**src/rtl/data_write_bus.sv**
```systemverilog
// CPU write path to onboard RAM and the USB ACIA, stalling the CPU while a write completes.
// Optional feature macro: ROM_WRITE_TRAP_EN adds the sticky romWriteFault output.
module data_write_bus #(
    parameter int RAM_WE_CYCLES = 2,
    parameter int USB_TIMEOUT   = 255
) (
    input  logic       clk,
    input  logic       reset,
    input  logic [7:0] cpuData,
    input  logic       cpuRw,
    input  logic       cpuStart,
    input  logic       romSelect,
    input  logic       ramSelect,
    input  logic       usbSelect,
    output logic [7:0] ramDataOut,
    output logic       ramDataOe,
    output logic       ramWeN,
    output logic [7:0] usbDataOut,
    output logic       usbWrite,
    input  logic       usbReady,
    output logic       cpuHold,
    output logic       usbDropped
`ifdef ROM_WRITE_TRAP_EN
    ,
    output logic       romWriteFault
`endif
);

    typedef enum logic [2:0] {
        IDLE       = 3'd0,
        RAM_SETUP  = 3'd1,
        RAM_WE     = 3'd2,
        RAM_HOLD   = 3'd3,
        USB_WAIT   = 3'd4,
        USB_STROBE = 3'd5
    } state_t;

    localparam logic [3:0] WE_LAST  = 4'(RAM_WE_CYCLES - 1);
    localparam logic [7:0] TMO_LAST = 8'(USB_TIMEOUT - 1);
    localparam logic       TMO_EN   = (USB_TIMEOUT != 0);

    state_t     state_q, state_d;
    logic [3:0] we_cnt_q, we_cnt_d;
    logic [7:0] usb_cnt_q, usb_cnt_d;
    logic [7:0] ram_data_q, ram_data_d;
    logic [7:0] usb_data_q, usb_data_d;
    logic       ram_oe_q, ram_oe_d;
    logic       ram_we_n_q, ram_we_n_d;
    logic       usb_write_q, usb_write_d;
    logic       cpu_hold_q, cpu_hold_d;
    logic       usb_dropped_q, usb_dropped_d;
`ifdef ROM_WRITE_TRAP_EN
    logic       rom_fault_q, rom_fault_d;
`endif

    // Next-state, data capture and counters; outputs are decoded from the next state
    // so the registered outputs line up with the state they describe.
    always_comb begin
        state_d       = state_q;
        we_cnt_d      = we_cnt_q;
        usb_cnt_d     = usb_cnt_q;
        ram_data_d    = ram_data_q;
        usb_data_d    = usb_data_q;
        usb_dropped_d = usb_dropped_q;
`ifdef ROM_WRITE_TRAP_EN
        rom_fault_d   = rom_fault_q;
`endif
        case (state_q)
            IDLE: begin
                if (cpuStart && !cpuRw) begin
                    if (romSelect) begin
`ifdef ROM_WRITE_TRAP_EN
                        rom_fault_d = 1'b1;
`endif
                        state_d = IDLE;
                    end else if (ramSelect) begin
                        ram_data_d = cpuData;
                        state_d    = RAM_SETUP;
                    end else if (usbSelect) begin
                        usb_data_d = cpuData;
                        usb_cnt_d  = 8'd0;
                        state_d    = USB_WAIT;
                    end else begin
                        state_d = IDLE;
                    end
                end else begin
                    state_d = IDLE;
                end
            end
            RAM_SETUP: begin
                we_cnt_d = 4'd0;
                state_d  = RAM_WE;
            end
            RAM_WE: begin
                if (we_cnt_q == WE_LAST) begin
                    state_d = RAM_HOLD;
                end else begin
                    we_cnt_d = we_cnt_q + 4'd1;
                end
            end
            RAM_HOLD: begin
                state_d = IDLE;
            end
            USB_WAIT: begin
                if (usbReady) begin
                    state_d = USB_STROBE;
                end else if (TMO_EN && (usb_cnt_q == TMO_LAST)) begin
                    state_d       = IDLE;
                    usb_dropped_d = 1'b1;
                end else begin
                    usb_cnt_d = usb_cnt_q + 8'd1;
                end
            end
            USB_STROBE: begin
                state_d = IDLE;
            end
            default: begin
                state_d = IDLE;
            end
        endcase

        ram_oe_d    = (state_d == RAM_SETUP) || (state_d == RAM_WE) || (state_d == RAM_HOLD);
        ram_we_n_d  = (state_d != RAM_WE);
        usb_write_d = (state_d == USB_STROBE);
        cpu_hold_d  = (state_d != IDLE);
    end

    // State, counter, data and output registers with synchronous reset.
    always_ff @(posedge clk) begin
        if (reset) begin
            state_q       <= IDLE;
            we_cnt_q      <= 4'd0;
            usb_cnt_q     <= 8'd0;
            ram_data_q    <= 8'h00;
            usb_data_q    <= 8'h00;
            ram_oe_q      <= 1'b0;
            ram_we_n_q    <= 1'b1;
            usb_write_q   <= 1'b0;
            cpu_hold_q    <= 1'b0;
            usb_dropped_q <= 1'b0;
`ifdef ROM_WRITE_TRAP_EN
            rom_fault_q   <= 1'b0;
`endif
        end else begin
            state_q       <= state_d;
            we_cnt_q      <= we_cnt_d;
            usb_cnt_q     <= usb_cnt_d;
            ram_data_q    <= ram_data_d;
            usb_data_q    <= usb_data_d;
            ram_oe_q      <= ram_oe_d;
            ram_we_n_q    <= ram_we_n_d;
            usb_write_q   <= usb_write_d;
            cpu_hold_q    <= cpu_hold_d;
            usb_dropped_q <= usb_dropped_d;
`ifdef ROM_WRITE_TRAP_EN
            rom_fault_q   <= rom_fault_d;
`endif
        end
    end

    assign ramDataOut = ram_data_q;
    assign ramDataOe  = ram_oe_q;
    assign ramWeN     = ram_we_n_q;
    assign usbDataOut = usb_data_q;
    assign usbWrite   = usb_write_q;
    assign cpuHold    = cpu_hold_q;
    assign usbDropped = usb_dropped_q;
`ifdef ROM_WRITE_TRAP_EN
    assign romWriteFault = rom_fault_q;
`endif

endmodule

```
**config.mk**
```make
export PLATFORM = ihp-sg13g2
export DESIGN_NAME = data_write_bus
export DESIGN_NICKNAME = d
export VERILOG_FILES = /design/src/rtl/data_write_bus.sv
export SDC_FILE = /design/constraint.sdc
export NUM_CORES = 1
export LEC_CHECK = 0
export BUFFER_PORTS_ARGS = -buffer_cell sg13g2_buf_2
export CAP_MARGIN = 20
export CORE_MARGIN = 20
export CORE_UTILIZATION = 30
export DETAILED_ROUTE_END_ITERATION = 12
export SYNTH_ARGS = -nofsm -noshare
export SYNTH_HDL_FRONTEND = slang
export SYNTH_SLANG_ARGS = --single-unit
```
**constraint.sdc**
```tcl
create_clock -name clk -period 1.25 [get_ports clk]
set_input_delay 0.1875 -clock clk [delete_from_list [all_inputs] [get_ports clk]]
set_output_delay 0.1875 -clock clk [all_outputs]
set_load 0.02 [all_outputs]
```
**ihp-sg13g2_excerpts/config.mk**
```make
# Excerpt of ihp-sg13g2/config.mk
# The design's config.mk overrides what is set with ?=.
export DONT_USE_CELLS += \
sg13g2_lgcp_1 \
sg13g2_sighold \
sg13g2_slgcp_1 \
sg13g2_dfrbp_2
export MIN_ROUTING_LAYER    ?= Metal2
export MAX_ROUTING_LAYER    ?= Metal5
```
**ihp-sg13g2_excerpts/tech.lef**
```lef
# Excerpt of ihp-sg13g2/lef/sg13g2_tech.lef
LAYER Metal1
  TYPE ROUTING ;
  DIRECTION HORIZONTAL ;
  PITCH 0.42 ;
  WIDTH 0.16 ;
END Metal1
LAYER Metal2
  TYPE ROUTING ;
  DIRECTION VERTICAL ;
  PITCH 0.48 ;
  WIDTH 0.20 ;
END Metal2
LAYER Metal3
  TYPE ROUTING ;
  DIRECTION HORIZONTAL ;
  PITCH 0.42 ;
  WIDTH 0.20 ;
END Metal3
LAYER Metal4
  TYPE ROUTING ;
  DIRECTION VERTICAL ;
  PITCH 0.48 ;
  WIDTH 0.20 ;
END Metal4
LAYER Metal5
  TYPE ROUTING ;
  DIRECTION HORIZONTAL ;
  PITCH 0.42 ;
  WIDTH 0.20 ;
END Metal5
# Excerpt of ihp-sg13g2/lef/sg13g2_stdcell.lef
SITE CoreSite
  CLASS CORE ;
  SIZE 0.48 BY 3.78 ;
END CoreSite
```
**ihp-sg13g2_excerpts/setRC.tcl**
```tcl
# Excerpt of ihp-sg13g2/setRC.tcl
# Resistance in kohm and capacitance in pF, per um of wire. Final timing uses extracted values instead.
set_layer_rc -layer Metal2 -resistance 2.53519E-03 -capacitance 1.69121E-04
set_layer_rc -layer Metal3 -resistance 1.54329E-03 -capacitance 1.82832E-04
set_layer_rc -layer Metal4 -resistance 6.31424E-04 -capacitance 1.66454E-04
set_layer_rc -layer Metal5 -resistance 6.84051E-04 -capacitance 8.57431E-05
set_wire_rc -signal -resistance 2.07259E-03 -capacitance 1.73072E-04
set_wire_rc -clock -resistance 2.48603E-03 -capacitance 1.44812E-04
```
**ihp-sg13g2_excerpts/cells.lib**
```liberty
/* Parts of the Liberty data used for synthesis and timing (excerpt, values as in the source).
   Cells: for some kinds of gate, the type with the most instances after synthesis (run 1). It also
   covers part of the worst setup path after synthesis (run 1). Delay tables are given for some arcs
   of that path, cut to the rows and columns near its slews and loads. Where several tables fit an
   arc's edges, the slowest sets its delay; tables that set no delay on this path are left out.
   Everything else is left out. */
/* ihp-sg13g2/lib/sg13g2_stdcell_typ_1p20V_25C.lib */
library (sg13g2_stdcell_typ_1p20V_25C) {
  delay_model : table_lookup;
  capacitive_load_unit (1,pf);
  leakage_power_unit : "1pW";
  time_unit : "1ns";
  voltage_unit : "1V";
  input_threshold_pct_fall : 50;
  input_threshold_pct_rise : 50;
  nom_temperature : 25;
  nom_voltage : 1.2;
  output_threshold_pct_fall : 50;
  output_threshold_pct_rise : 50;
  slew_lower_threshold_pct_fall : 20;
  slew_lower_threshold_pct_rise : 20;
  slew_upper_threshold_pct_fall : 80;
  slew_upper_threshold_pct_rise : 80;
  operating_conditions (sg13g2_stdcell_typ_1p20V_25C) {
    process : 1;
    temperature : 25;
    voltage : 1.2;
  }
  lu_table_template (TIMING_DELAY_7x7ds1) {
    variable_1 : input_net_transition;
    variable_2 : total_output_net_capacitance;
  }
  cell (sg13g2_a21oi_1) {
    area : 9.072;
    cell_leakage_power : 114.477;
    pin (Y) {
      direction : "output";
      function : "!((A1*A2)+B1)";
    }
    pin (A1) {
      direction : "input";
      capacitance : 0.00301392;
    }
    pin (A2) {
      direction : "input";
      capacitance : 0.00304949;
    }
    pin (B1) {
      direction : "input";
      capacitance : 0.00287829;
    }
  }
  cell (sg13g2_a22oi_1) {
    area : 10.8486;
    pin (Y) {
      direction : "output";
      function : "!((A1*A2)+(B1*B2))";
      timing () {
        related_pin : "B1";
        timing_sense : negative_unate;
        timing_type : combinational;
        when : "(A1 * !A2)";
        cell_rise (TIMING_DELAY_7x7ds1) {
          index_1 ("0.174, 0.3294, 0.6408");
          index_2 ("0.001, 0.0234");
          values ( \
            "0.108453, 0.259634", \
            "0.1374, 0.321113", \
            "0.176961, 0.416226" \
          );
        }
      }
    }
    pin (A1) {
      direction : "input";
      capacitance : 0.00310361;
    }
    pin (A2) {
      direction : "input";
      capacitance : 0.00309569;
    }
    pin (B1) {
      direction : "input";
      capacitance : 0.00303787;
    }
    pin (B2) {
      direction : "input";
      capacitance : 0.00301539;
    }
  }
  cell (sg13g2_and4_1) {
    area : 14.5152;
    pin (X) {
      direction : "output";
      function : "(A*B*C*D)";
      timing () {
        related_pin : "B";
        timing_sense : positive_unate;
        timing_type : combinational;
        cell_rise (TIMING_DELAY_7x7ds1) {
          index_1 ("0.0186, 0.0966, 0.174");
          index_2 ("0.001, 0.0234, 0.039");
          values ( \
            "0.127583, 0.210797, 0.255763", \
            "0.157046, 0.240545, 0.285983", \
            "0.18056, 0.26552, 0.311143" \
          );
        }
      }
    }
    pin (A) {
      direction : "input";
      capacitance : 0.00236977;
    }
    pin (B) {
      direction : "input";
      capacitance : 0.00249579;
    }
    pin (C) {
      direction : "input";
      capacitance : 0.00249119;
    }
    pin (D) {
      direction : "input";
      capacitance : 0.00249915;
    }
  }
  cell (sg13g2_buf_4) {
    area : 14.5152;
    pin (X) {
      direction : "output";
      function : "A";
      timing () {
        related_pin : "A";
        timing_sense : positive_unate;
        timing_type : combinational;
        cell_rise (TIMING_DELAY_7x7ds1) {
          index_1 ("0.0966, 0.174, 0.3294");
          index_2 ("0.001, 0.0936, 0.156");
          values ( \
            "0.112562, 0.189354, 0.233147", \
            "0.142069, 0.221334, 0.264958", \
            "0.186016, 0.270647, 0.313167" \
          );
        }
      }
    }
    pin (A) {
      direction : "input";
      capacitance : 0.00370215;
    }
  }
  cell (sg13g2_dfrbpq_1) {
    area : 48.9888;
    cell_leakage_power : 510.516;
    pin (Q) {
      direction : "output";
      function : "IQ";
      timing () {
        related_pin : "CLK";
        timing_sense : non_unate;
        timing_type : rising_edge;
        cell_rise (TIMING_DELAY_7x7ds1) {
          index_1 ("0.0186, 0.0966");
          index_2 ("0.001, 0.0234");
          values ( \
            "0.156312, 0.221556", \
            "0.193883, 0.259702" \
          );
        }
      }
    }
    pin (CLK) {
      direction : "input";
      capacitance : 0.00276968;
    }
    pin (D) {
      direction : "input";
      capacitance : 0.00141962;
    }
    pin (RESET_B) {
      direction : "input";
      capacitance : 0.00508666;
    }
    ff (IQ,IQN) {
      clear : "RESET_B'";
      clocked_on : "CLK";
      next_state : "D";
    }
  }
  cell (sg13g2_mux2_1) {
    area : 18.144;
    pin (X) {
      direction : "output";
      function : "(!S*A0)+(S*A1)";
      timing () {
        related_pin : "A1";
        timing_sense : positive_unate;
        timing_type : combinational;
        cell_rise (TIMING_DELAY_7x7ds1) {
          index_1 ("0.0186, 0.0966, 0.174");
          index_2 ("0.001, 0.0234");
          values ( \
            "0.0739772, 0.147182", \
            "0.10688, 0.181721", \
            "0.128941, 0.206308" \
          );
        }
      }
    }
    pin (A0) {
      direction : "input";
      capacitance : 0.00278055;
    }
    pin (A1) {
      direction : "input";
      capacitance : 0.00288461;
    }
    pin (S) {
      direction : "input";
      capacitance : 0.00505031;
    }
  }
  cell (sg13g2_nand2_1) {
    area : 7.2576;
    cell_leakage_power : 81.2456;
    pin (Y) {
      direction : "output";
      function : "!(A*B)";
    }
    pin (A) {
      direction : "input";
      capacitance : 0.00288593;
    }
    pin (B) {
      direction : "input";
      capacitance : 0.00297812;
    }
  }
  cell (sg13g2_nand4_1) {
    area : 10.8864;
    pin (Y) {
      direction : "output";
      function : "!(A*B*C*D)";
      timing () {
        related_pin : "C";
        timing_sense : negative_unate;
        timing_type : combinational;
        cell_fall (TIMING_DELAY_7x7ds1) {
          index_1 ("0.0186, 0.0966, 0.174");
          index_2 ("0.001, 0.0234, 0.039");
          values ( \
            "0.0791897, 0.257114, 0.379621", \
            "0.10484, 0.287102, 0.410026", \
            "0.122763, 0.31317, 0.436788" \
          );
        }
      }
    }
    pin (A) {
      direction : "input";
      capacitance : 0.00287103;
    }
    pin (B) {
      direction : "input";
      capacitance : 0.00301034;
    }
    pin (C) {
      direction : "input";
      capacitance : 0.00302907;
    }
    pin (D) {
      direction : "input";
      capacitance : 0.00299934;
    }
  }
  cell (sg13g2_nor2_1) {
    area : 7.2576;
    cell_leakage_power : 82.9235;
    pin (Y) {
      direction : "output";
      function : "!(A+B)";
    }
    pin (A) {
      direction : "input";
      capacitance : 0.00304068;
    }
    pin (B) {
      direction : "input";
      capacitance : 0.00291906;
    }
  }
  cell (sg13g2_o21ai_1) {
    area : 9.072;
    cell_leakage_power : 126.64;
    pin (Y) {
      direction : "output";
      function : "!((A1+A2)*B1)";
    }
    pin (A1) {
      direction : "input";
      capacitance : 0.00337155;
    }
    pin (A2) {
      direction : "input";
      capacitance : 0.0033406;
    }
    pin (B1) {
      direction : "input";
      capacitance : 0.00320963;
    }
  }
}
```
======== Yosys cells after proc, flatten, opt, wreduce, memory -nomap -nowiden ========
Cells that the tools add are included.
storage, ports and cells
  bits in registers ....................... 36
  bits in latches ......................... 0
  bits in writable memories ............... 0
  ROM bits ................................ 0
  input port bits ......................... 16
  output and inout bits ................... 21
  logic and storage cells ................. 62
  memories kept ........................... 0
operators by class
  add/subtract/negate cells ............... 2
  multipliers ............................. 0
  div/mod/pow operators ................... 0
  order comparisons ....................... 0
  equality and inequality tests ........... 17
  shifts and indexed selects .............. 0
  multiplexer cells ....................... 17
  bitwise logic cells ..................... 3
  reduce and logical (&&, ||, !) cells .... 13
operators with widths
  cell                 number
  $mux 8               6
  $mux 3               7
  $pmux 8 s2           1
  $ne 2x2->1 const B   7
  $pmux 3 s4           1
  $eq 3x2->1 const B   3
  $add 8x1->8 const B  1
  $eq 8x8->1 const B   1
  $pmux 4 s2           1
  $reduce_and 7->1     1
  $eq 3x1->1 const B   2
  $eq 3x3->1 const B   2
  $reduce_and 5->1     1
  $add 4x1->4 const B  1
  $eq 4x1->1 const B   1
  $mux 4               1
  $reduce_and 4->1     1
  $reduce_bool 2->1    2
  $logic_not 3->1      1
  $ne 3x2->1 const B   1
  $not 1->1            3
  $reduce_and 3->1     1
  $reduce_bool 3->1    1
  $logic_or 1x1->1     2
  3 further kinds      3

======== Depth between registers and ports, before layout ========
Gate-level depths: netlist (run 1).
  depth in word-level cells ............... 8
  mapped depth ............................ 7
  depth with buffers taken out ............ 5

======== Least setup slack after synthesis (run 1) ========
Ideal clock, no wire load.
  path kind ............................... reg2reg
  start point ............................. register usb_cnt_q[2]
  end point ............................... register usb_cnt_q[0]
  library setup time ...................... 116 ps
  data arrival time ....................... 985 ps
  required time ........................... 1,134 ps
  path slack .............................. 149 ps
  cell stages (with the launch flop) ...... 7
  path buffers ............................ 1
  clock period less this slack ............ 1,101 ps
  cell sequence ........................... dfrbpq_1 > and4_1 > nand4_1 > a22oi_1 > buf_4 > mux2_1 > and2_1
on the way
  cells in the longest elaborated chain, start to end .. 3
ends and longest elaborated chain
  what                        line  RTL
  from (decl)                 44    logic [7:0] usb_cnt_q, usb_cnt_d;
  from (signal assigned)      147   usb_cnt_q <= usb_cnt_d;
  $eq 8x8->1                  107   end else if (TMO_EN && (usb_cnt_q == TMO_LAST)) begin
  $ne 2x2->1 (no line)        -
  $reduce_and 7->1 (no line)  -
No other way between the ends.
A chain may end at the register's enable or synchronous reset.

======== Worst setup path in the final report (run 1) ========
  start point ............................. register usb_cnt_q[4]
  end point ............................... register usb_cnt_q[5]
on the way
  cells in the longest elaborated chain, start to end .. 4
  elaborated cells on any way between the ends .. 7
ends and longest elaborated chain
  what         line  RTL
  $add 8x1->8  111   usb_cnt_d = usb_cnt_q + 8'd1;
  $mux 8       107
  $mux 8       105   if (usbReady) begin
  $pmux 8 s2   68    case (state_q)
Parallel ways exist; a longest one is shown, timed or not. The select of a mux whose other input is x is not followed.

======== The excerpt's cells in the synthesized netlist (run 1) ========
instances and area
  cell              number  total area (µm²)
  nand2_1           38      275.8
  dfrbpq_1          36      1,763.6
  a21oi_1           35      317.5
  o21ai_1           9       81.6
  nor2_1            9       65.3
  nand4_1           4       43.5
  a22oi_1           4       43.4
  and4_1            3       43.5
  buf_4             2       29.0
  mux2_1            1       18.1
  other types (16)  50      455.4
  total             191     3,136.9

======== Slew, load and delay along the worst setup path after synthesis (run 1) ========
Ideal clock, no wire load.
start of the path
  path kind ............................... reg2reg
  launch clock arrival .................... 0.0000 ns
arc by arc
  cell      timing arc  edge in and out  slew at the input (ns)  fanout  load capacitance (pF)  cell delay (ns)
  dfrbpq_1  CLK -> Q    rise -> rise     0.0000                  6       0.0168                 0.1934
  and4_1    B -> X      rise -> rise     0.0779                  2       0.0057                 0.1674
  nand4_1   C -> Y      rise -> fall     0.0495                  5       0.0138                 0.1921
  a22oi_1   B1 -> Y     fall -> rise     0.1868                  1       0.0039                 0.1305
  buf_4     A -> X      rise -> rise     0.0986                  8       0.0259                 0.1339
  mux2_1    A1 -> X     rise -> rise     0.0455                  1       0.0026                 0.0906
  and2_1    B -> X      rise -> rise     0.0314                  1       0.0014                 0.0772
at the end point
  data arrival time ....................... 0.9850 ns
  required time ........................... 1.1339 ns
  path slack .............................. 0.1488 ns

==> summary.md, run 1 <==
| Metric | Value |
|---|---|
| Status | `completed` |
| Metal4 WL | `between 100 and 150 um` |
| Leak Pwr | `slightly below 0.4 uW` |
| Final Hold Vio Count | `0` |
| CP Launch Type | `flop` |
| GRT Total Usage | `roughly 4.5%` |
| Least-Margin Pin Slew | `around 200 ps` |
| Final Critical Period | `between 1000 and 1500 ps` |
| Max Cap Viol | `0` |
| Crit path max fanout | `8` |
| Clock sink count | `36` |
| WP data required | `1340 ps` |
| Total wire length | `slightly above 6 mm` |
| Ports | `37` |
| RD Place Congestion | `between 0.5 and 0.6` |
| Cells after synthesis | `191` |
| Die H | `about 140 um` |
| RSZ-0062 raised after global routing | `false` |
| Clock Tree Buf Depth | `2` |
| Setup violators final | `0` |
| Relative slew slack | `approximately nine tenths` |
| H-tree depth | `3` |
| DR WL/cell | `around 22 um` |
| Clock Power Share | `approximately a quarter` |
| Core Area | `approximately 10000 um^2` |
| Clk Tree Root Cell | `buf_4` |
| Mapped Avg Cell Area | `16.4 um^2` |
| Share of layout cells above drive strength 1 | `roughly 18%` |
| Layout area overhead | `23.7%` |
| Data arrival, critical path | `1210 ps` |
| First drt pass iteration count | `4` |
| Die width | `approximately 140 um` |
| Ranking of synthesized cells by area | `dfrbpq_1 (56%), a21oi_1 (10%), nand2_1 (8.8%), o21ai_1 (2.6%), nor2_1 (2.1%)` |
| Sequential group share of total power | `between 70% and 80%` |
| WS Path Type | `reg2reg` |
| PostCTS Resize Cnt | `0` |
| Period Utilization, post-route | `between 80 and 90%` |
| Initial DRC count | `between 50 and 60` |
| CTS clk-pin slew, worst paths | `roughly 40 ps` |
| Max IR drop VDD | `4200 uV` |
| Max-fanout violation count | `0` |
| Row count | `26` |
| Switch Pwr | `between 300 and 400 uW` |
| Fin. max-slew vios | `0` |
| DP Worst Slack | `between 90 and 100 ps` |
| Pin count of the biggest net entering global routing | `9` |
| Die ar. | `slightly above 20000 um^2` |
| Initial Utilization | `about a third` |
| Overflow after GRT | `0` |
| Fmax | `893 MHz` |
| Antenna cell count | `0` |
| Hpwl dp | `between 4 and 5 mm` |
| Vias | `approximately 1500` |
| Post-Syn Area | `between 3000 and 4000 um^2` |
| Vias/cell | `approximately 5.4` |
| Worst Setup End Kind | `flop` |
| Routed length on Metal3 | `2.66 mm` |
| Num CTS Buffers | `9` |
| Remaining antenna violation count | `0` |
| Most frequent cells in the layout | `nand2_1 (38), buf_2 (38), dfrbpq_1 (36), tiehi (36), a21oi_1 (35)` |
| # Taps | `0` |
| Hold-fix buffers, CTS | `0` |
| Total number of yosys warnings | `1` |
| Internal Pwr Total | `about 1900 uW` |
| Hold_ws | `about 140 ps` |
| Number of global-route vias before repair | `~1600` |
| Count of different cell masters after synthesis | `26` |
| PnR worst setup slack | `130 ps` |
| Switching Fraction | `about 15%` |
| Sequential area share after synthesis | `56.2%` |
| Metal2 WL | `roughly 3.3 mm` |
| Drt drc | `0` |
| Skew final | `5.54 ps` |
| Pwr Density | `approximately 570 nW/um^2` |
| Setup TNS Final | `0 ps` |
| First-pass GRT wire length | `roughly 9.7 mm` |
| Worst-Skew Late Latency | `220 ps` |
| Comb pwr share | `4.6%` |
| Post-synth top area share | `a little under three fifths` |
| CTS tree | `done` |
| Buffer count from post-CTS setup fixing | `0` |
| Cell taking the most area after synthesis | `dfrbpq_1` |
| Synthesis-stage register bit count | `36` |
| Port Buffer Count | `36` |
| Hold Crit Class | `in2reg` |
| Initial antenna violation count | `0` |
| Final net count | `291` |
cell usage after synthesis:
cell       n
a21o_1     2
a21oi_1   35
a22oi_1    4
and2_1     7
and3_1     3
and4_1     3
buf_1      8
buf_4      2
dfrbpq_1  36
inv_1      6
mux2_1     1
nand2_1   38
nand2b_1   5
nand3_1    3
nand3b_1   1
nand4_1    4
nor2_1     9
nor2_2     1
nor2b_1    5
nor3_1     2
nor4_1     2
o21ai_1    9
or2_1      2
or4_2      1
tiehi      1
xnor2_1    1
power by group through the flow:
stage | clock (uW) | sequential (uW) | combinational, uW
2_1_floorplan | 0 | 1600 | 50.6
3_3_place_gp | 0 | 1600 | 98.9
3_5_place_dp | 0 | 1600 | 99.8
4_1_cts | 564 | 1580 | 100
5_1_grt | 618 | 1580 | 114
6_report | 543 | 1580 | 101
worst paths after layout:
| path | startpoint | endpoint | slack (ps) | depth (start not counted) |
|---|---|---|---|---|
| setup / recovery | usb_cnt_q[4] | usb_cnt_q[5] | 130 | 6 |
| hold / removal | reset | state_q[1] | 140 | 2 |
| setup reg to reg | usb_cnt_q[4] | usb_cnt_q[5] | 130 | 6 |
| hold reg to reg | usbDataOut[6] | usbDataOut[6] | 300 | 2 |
per-layer routing:
layer   GRT usage, %  part of all wire (%)
Metal2          10.7                    54
Metal4             0                   1.8
Metal5             0                     0
Metal3          7.46                    44
cell families (layout without fill, tap and decap cells):
group | after synthesis | in the layout | share of synthesized area, %
compound gates | 50 | 50 | 14.9
buf+inv | 16 | 67 | 3.82
other cells | 1 | 36 | 0.231
mux | 1 | 1 | 0.578
simple gates | 86 | 86 | 23.8
flops | 36 | 36 | 56.2
xor+xnor | 1 | 1 | 0.463
final cells by class:
type                       instances  area, um^2
tie                               36         261
fill                             646        6120
sequential                        36        1760
inverter                           6        32.7
clock inverter                     4        21.8
multi-input combinational        138        1250
timing repair buffer              48         425
clock buffer                       9         131
through the flow:
step / cells / cell area, um^2 / power, uW / util, %
after floorplan: 226 / 3390 / 1650 / -
after global placement: 264 / 3730 / 1700 / 37.3
after detailed placement: 264 / 3730 / 1700 / 37.3
after CTS: 277 / 3880 / 2240 / 38.8
after global routing: 277 / 3880 / 2310 / 38.8
final: 277 / 3880 / 2220 / 38.8
worst max-delay path: stages, from the launching register on:
cell,delay (ps)
dfrbpq_1,230
and4_1,190
nand4_1,140
a22oi_1,130
buf_4,150
o21ai_1,70
a21oi_1,80
registers in the layout, summed over array words and instances, names as in the netlist, 3 cells and up:
register and flops:
ramDataOut 8, state_q 3, usbDataOut 8, usb_cnt_q 8
we_cnt_q 4
No activity file was read; power rests on OpenSTA's default activity.
==> inputs of run 2 (changes only) <==
--- a/config.mk
+++ b/config.mk
@@ -10,6 +10,7 @@
 export CORE_MARGIN = 20
 export CORE_UTILIZATION = 30
 export DETAILED_ROUTE_END_ITERATION = 12
+export SETUP_SLACK_MARGIN = 0.3
 export SYNTH_ARGS = -nofsm -noshare
 export SYNTH_HDL_FRONTEND = slang
 export SYNTH_SLANG_ARGS = --single-unit
==> constraint.sdc (replaced) <==
create_clock -name clk -period 1.24 [get_ports clk]
set_input_delay 0.186 -clock clk [delete_from_list [all_inputs] [get_ports clk]]
set_output_delay 0.186 -clock clk [all_outputs]
set_load 0.02 [all_outputs]
==> run 2 against run 1 <==
Setup slack improved by 20 ps. Clock-buffer cell count rose by 2. Wire length rose by 6.7%. Final cell count rose by 9.7%. Non-clock buffer count rose by 25. Via count rose by 6.9%. Register-to-register slack improved by 20 ps. Combinational power rose by 20%. Sequential power barely moved. Global-route usage barely moved. Critical path depth rose by 1. Sequential share of layout area fell by 3.5 points.
==> summary.md, run 2 (same netlist as run 1, synthesis figures left out) <==
| Metric | Value |
|---|---|
| Initial Utilization | `between 30% and 40%` |
| Pin count of the biggest net entering global routing | `9` |
| First-pass GRT wire length | `just under 10 mm` |
| Hpwl dp | `approximately 4.5 mm` |
| WP data required | `around 1300 ps` |
| Comb pwr share | `about 5.3%` |
| Filler instances | `625` |
| Layout area overhead | `35.2%` |
| Data arrival, critical path | `1190 ps` |
| Hold Crit Depth | `2` |
| Final Critical Period | `approximately 1100 ps` |
| Overflow after GRT | `0` |
| Metal4 Usage GRT | `less than 1%` |
| Status | `completed` |
| Final Hold Vio Count | `0` |
| Fin. max-slew vios | `0` |
| Least-Margin Pin Slew | `between 150 and 200 ps` |
| Worst Setup End Kind | `flop` |
| Core Area | `10000 um^2` |
| Die width | `142 um` |
| Initial antenna violation count | `0` |
| Period Utilization, post-route | `between 80 and 90%` |
| Num CTS Buffers | `9` |
| Die H | `142 um` |
| GRT Total Usage | `4.49%` |
| Metal2 GRT Util | `about 11%` |
| Final net count | `316` |
| Worst R2R Setup Slack | `around 150 ps` |
| Pwr Density | `about 540 nW/um^2` |
| First drt pass iteration count | `4` |
| Leak Pwr | `approximately 0.37 uW` |
| Port Buffer Count | `36` |
| Clock sink count | `36` |
| Most used routing layer | `Metal2` |
| Crit path max fanout | `4` |
| Clock Tree Buf Depth | `2` |
| Most frequent cells in the layout | `buf_2 (45), tiehi (36), a21oi_1 (30)` |
| Max Cap Viol | `0` |
| Pwr Total | `about 2300 uW` |
| CP Launch Type | `flop` |
| Fmax | `918 MHz` |
| Skew final | `approximately 6.6 ps` |
| DP Worst Slack | `roughly 150 ps` |
| Vias/cell | `5.29` |
| Clock Power Share | `about a quarter` |
| Worst r2r path cells | `7` |
| Internal Pwr Total | `a little under 2000 uW` |
| Max-fanout violation count | `0` |
| Setup violators final | `0` |
| CTS clk-pin slew, worst paths | `approximately 50 ps` |
| Drt drc | `0` |
| RSZ-0062 raised after global routing | `true` |
| H-tree depth | `3` |
| R2R Path Start | `state_q[0]` |
| Initial DRC count | `around 100` |
| Critical R2R Capture | `usb_cnt_q[2]` |
| Remaining antenna violation count | `0` |
| Row count | `26` |
| Die ar. | `20200 um^2` |
| Switching Fraction | `roughly 16%` |
| Max IR drop VDD | `a little under 8000 uV` |
| Hold Crit Class | `in2reg` |
| Clk Tree Root Cell | `buf_4` |
| RD Place Congestion | `roughly 0.52` |
| Setup TNS Final | `0 ps` |
| Total wire length | `around 6.4 mm` |
| Vias | `1607` |
| Antenna cell count | `0` |
| # Taps | `0` |
| Switch Pwr | `370 uW` |
| Ports | `37` |
| Critical hold path startpoint | `reset` |
| CTS tree | `done` |
| Worst-Skew Late Latency | `about 230 ps` |
| Share of layout cells above drive strength 1 | `a little under a third` |
| Hold EP | `state_q[2]` |
| DR WL/cell | `between 20 and 25 um` |
| Relative slew slack | `between 90% and 100%` |
| PnR worst setup slack | `approximately 150 ps` |
| Number of global-route vias before repair | `approximately 1600` |
| Commonest non-fill, non-tap cell in the layout | `buf_2` |
| Hold-fix buffers, CTS | `0` |
| Metal3 Use GR | `a little over 7%` |
| WS Path Type | `reg2reg` |
| Sequential group share of total power | `around 69%` |
==> run 2: through the flow <==
stage          std cells  utilization, %  instance area [um^2]  hold slack, ps
6_report             304            42.4                  4240            99.0
5_1_grt              304            42.4                  4240            80.1
4_1_cts              297            41.0                  4100            85.9
3_5_place_dp         266            37.4                  3740             286
3_3_place_gp         266            37.4                  3740             281
2_1_floorplan        226               -                  3400             245
==> run 2: per-layer routing <==
metal	vias up	wire, um
Metal1	869	-
Metal4	0	244
Metal2	689	3320
Metal5	-	0
Metal3	49	2870
==> run 2: layout make-up <==
cell class	instances	area [um^2]	area share, %
sequential	36	1780	41.9
multi-input combinational	138	1360	32.0
timing repair buffer	73	642	15.1
tie	36	261	6.16
clock buffer	11	145	3.42
inverter	6	32.7	0.770
clock inverter	4	21.8	0.513
==> run 2: critical path, stage by stage (launching register included) <==
cell and delay [ps]:
dfrbpq_2 200, nor2_2 90, buf_2 110, and2_1 90
a22oi_1 100, buf_1 90, or4_2 210, a21oi_2 70
==> run 2: power by group through the flow <==
stage	sequential (uW)	combinational, uW	clock (uW)
floorplan	1620	51.2	0
global placement	1610	100	0
detailed placement	1610	101	0
CTS	1590	112	610
global route	1590	134	660
finish	1590	121	584
==> run 2: worst max-delay path by stage <==
stage / end / startpoint / slack, ps
floorplan: usb_cnt_q[0] / usb_cnt_q[4] / 190
global placement: ramDataOut[4] / cpuStart / 180
detailed placement: ramDataOut[6] / cpuStart / 150
CTS: usb_cnt_q[0] / usb_cnt_q[2] / 170
global route: usb_cnt_q[2] / usb_cnt_q[4] / 100
finish: usb_cnt_q[2] / state_q[0] / 150
==> run 2: repair_timing <==
action	in CTS	in global routing
endpoints found under the setup margin	29	32
gates resized for setup	22	27
cloned	0	0
pin swaps	15	18
hold endpoints to repair	0	0
setup buffers	16	7
==> inputs of run 3 (changes only) <==
--- a/config.mk
+++ b/config.mk
@@ -8,8 +8,11 @@
 export BUFFER_PORTS_ARGS = -buffer_cell sg13g2_buf_2
 export CAP_MARGIN = 20
 export CORE_MARGIN = 20
-export CORE_UTILIZATION = 30
+export CORE_UTILIZATION = 55
+export CTS_CLUSTER_SIZE = 5
 export DETAILED_ROUTE_END_ITERATION = 12
+export PLACE_DENSITY = 0.81
+export REMOVE_ABC_BUFFERS = 1
 export SETUP_SLACK_MARGIN = 0.3
 export SYNTH_ARGS = -nofsm -noshare
 export SYNTH_HDL_FRONTEND = slang
==> run 3 against run 2 <==
Worst hold slack gained 42 ps. First-iteration DRC count shrank 31%. Clock-buffer cell count shrank 2. Total power shrank 1.3%. Non-clock buffer count shrank 5. Register-to-register slack is essentially flat. Utilization grew 37 points. Global-route usage grew 1.8 points. Die area shrank 34%. Critical path type unchanged. Highest routed layer is now Metal5.
==> summary.md, run 3 (same netlist as run 1, synthesis figures left out) <==
| Metric | Value |
|---|---|
| Status | `completed` |
| Setup TNS Final | `0 ps` |
| CTS tree | `done` |
| Total wire length | `approximately 6.4 mm` |
| Worst r2r path cells | `7` |
| PnR worst setup slack | `around 140 ps` |
| Max Cap Viol | `0` |
| Clock Tree Buf Depth | `2` |
| Vias/cell | `about 5.5` |
| Slowest library cell on the worst path | `dfrbpq_2` |
| Num CTS Buffers | `9` |
| Worst setup path endpoint | `usb_cnt_q[0]` |
| Initial antenna violation count | `0` |
| Remaining antenna violation count | `0` |
| Relative slew slack | `92.0%` |
| Die H | `~120 um` |
| Row count | `19` |
| Post-layout util | `between 70 and 80%` |
| Hold Crit Class | `in2reg` |
| Commonest non-fill, non-tap cell in the layout | `buf_2` |
| Number of global-route vias before repair | `1583` |
| Least-Margin Pin Slew | `~200 ps` |
| H-tree depth | `3` |
| Worst-Skew Late Latency | `220 ps` |
| Layout area overhead | `36.8%` |
| Vias | `around 1600` |
| Pin count of the biggest net entering global routing | `9` |
| Max IR drop VDD | `roughly 7000 uV` |
| Max-fanout violation count | `0` |
| Crit path cell chain | `and4_1, nand4_1, buf_1, a22oi_1, buf_4, mux2_1, and2_1` |
| Skew final | `~2.6 ps` |
| GRT Total Usage | `~6.3%` |
| Clk Tree Root Cell | `buf_4` |
| Worst Setup End Kind | `flop` |
| Drt drc | `0` |
| Pwr Density | `approximately 530 nW/um^2` |
| RSZ-0062 raised after global routing | `true` |
| Fin. max-slew vios | `0` |
| Hold_ws | `141 ps` |
| Die width | `116 um` |
| Overflow after GRT | `0` |
| Hpwl dp | `approximately 4.4 mm` |
| Data arrival, critical path | `approximately 1200 ps` |
| R2R Path Start | `usb_cnt_q[4]` |
| Critical R2R Capture | `usb_cnt_q[0]` |
| WP data required | `1350 ps` |
| CP delay by family, top | `simple AND/OR/NAND/NOR gates` |
| Port Buffer Count | `36` |
| Max incr delay on CP | `between 150 and 200 ps` |
| Die ar. | `approximately 13000 um^2` |
| Fmax | `about 910 MHz` |
| Core Area | `about 5400 um^2` |
| Initial Utilization | `between 50 and 60%` |
| Leak Pwr | `approximately 0.097 uW` |
| CP Launch Type | `flop` |
| Setup violators final | `0` |
| Stages on the worst setup path | `7` |
| Most frequent cells in the layout | `buf_2 (41), tiehi (36), dfrbpq_1 (28)` |
| Antenna cell count | `0` |
| Final net count | `around 310` |
| Filler instances | `220` |
| Crit path max fanout | `8` |
| RD Place Congestion | `between 0.5 and 0.6` |
| Hold-fix buffers, CTS | `0` |
| Final Hold Vio Count | `0` |
| WS Path Type | `reg2reg` |
| Share of layout cells above drive strength 1 | `~38%` |
| # Taps | `0` |
| Worst Setup SP | `usb_cnt_q[4]` |
| DP Worst Slack | `50.4 ps` |
| Bufs and invs on worst path | `2` |
| Period Utilization, post-route | `88.7%` |
| First drt pass iteration count | `4` |
| Worst R2R Setup Slack | `about 140 ps` |
| CTS clk-pin slew, worst paths | `40 ps` |
| Clock sink count | `36` |
| Final Critical Period | `1100 ps` |
| Initial DRC count | `72` |
| Ports | `37` |
| DR WL/cell | `21.4 um` |
| First-pass GRT wire length | `between 9 and 10 mm` |
-- run 3: cell types whose count changed in the layout (fill, tap and decap cells not counted), moves of 2 or more --
cell / previous run / this run
a21oi_1: 30 / 20
a21oi_2: 5 / 15
and2_1: 6 / 4
and2_2: 1 / 3
buf_1: 27 / 22
buf_2: 45 / 41
nand2_1: 27 / 19
nand2_2: 11 / 19
-- run 3: power by group --
group	internal, uW	switching [uW]	total, uW
Sequential	1590	6.61	1590
Combinational	49.1	77.4	127
Clock	275	272	548
-- run 3: worst register-to-register path, delay by kind of cell, from the launching register on --
family,cells,stage delay [ps]
muxes,1,100
DFF,1,190
AOI/OAI and AO/OA,1,80
buffers and inverters,2,250
and+or+nand+nor,3,370
-- run 3: worst min path at each step --
stage | from | end | slack [ps] | cells past startpoint
6_report | cpuData[6] | usbDataOut[6] | 140 | 3
5_1_grt | cpuData[6] | usbDataOut[6] | 130 | 3
4_1_cts | reset | ramDataOut[5] | 130 | 2
3_5_place_dp | usbDataOut[5] | usbDataOut[5] | 280 | 2
3_3_place_gp | usbDataOut[5] | usbDataOut[5] | 280 | 2
2_1_floorplan | reset | ramDataOut[0] | 240 | 1
-- run 3: repair_timing --
action	in CTS	in global routing
setup buffers	11	9
pin swaps	35	22
resized for setup	36	30
setup endpoints to repair	30	31
-- run 3: area by class of cell --
class                      count  area, um^2  area share [%]
clock buffer                   9         131            3.04
multi-input combinational    138        1450            33.7
clock inverter                 4        21.8           0.507
inverter                       6        32.7           0.761
tie                           36         261            6.09
timing repair buffer          68         622            14.5
sequential                    36        1780            41.4
-- run 3: through the flow --
step / instances / cell area (um^2) / power, uW
after global placement: 264 / 3730 / 1710
final: 297 / 4290 / 2270
after detailed placement: 264 / 3730 / 1710
after floorplan: 216 / 3300 / 1660
after CTS: 288 / 4090 / 2260
after global routing: 297 / 4290 / 2330
-- run 3: routing by layer --
layer   vias to the layer above  routed length, um  track usage [%]
Metal2                      711               3420             15.2
Metal3                       56               2640             10.2
Metal4                        4                276            0.282
Metal1                      851                  -                -
Metal5                        -                 14                0
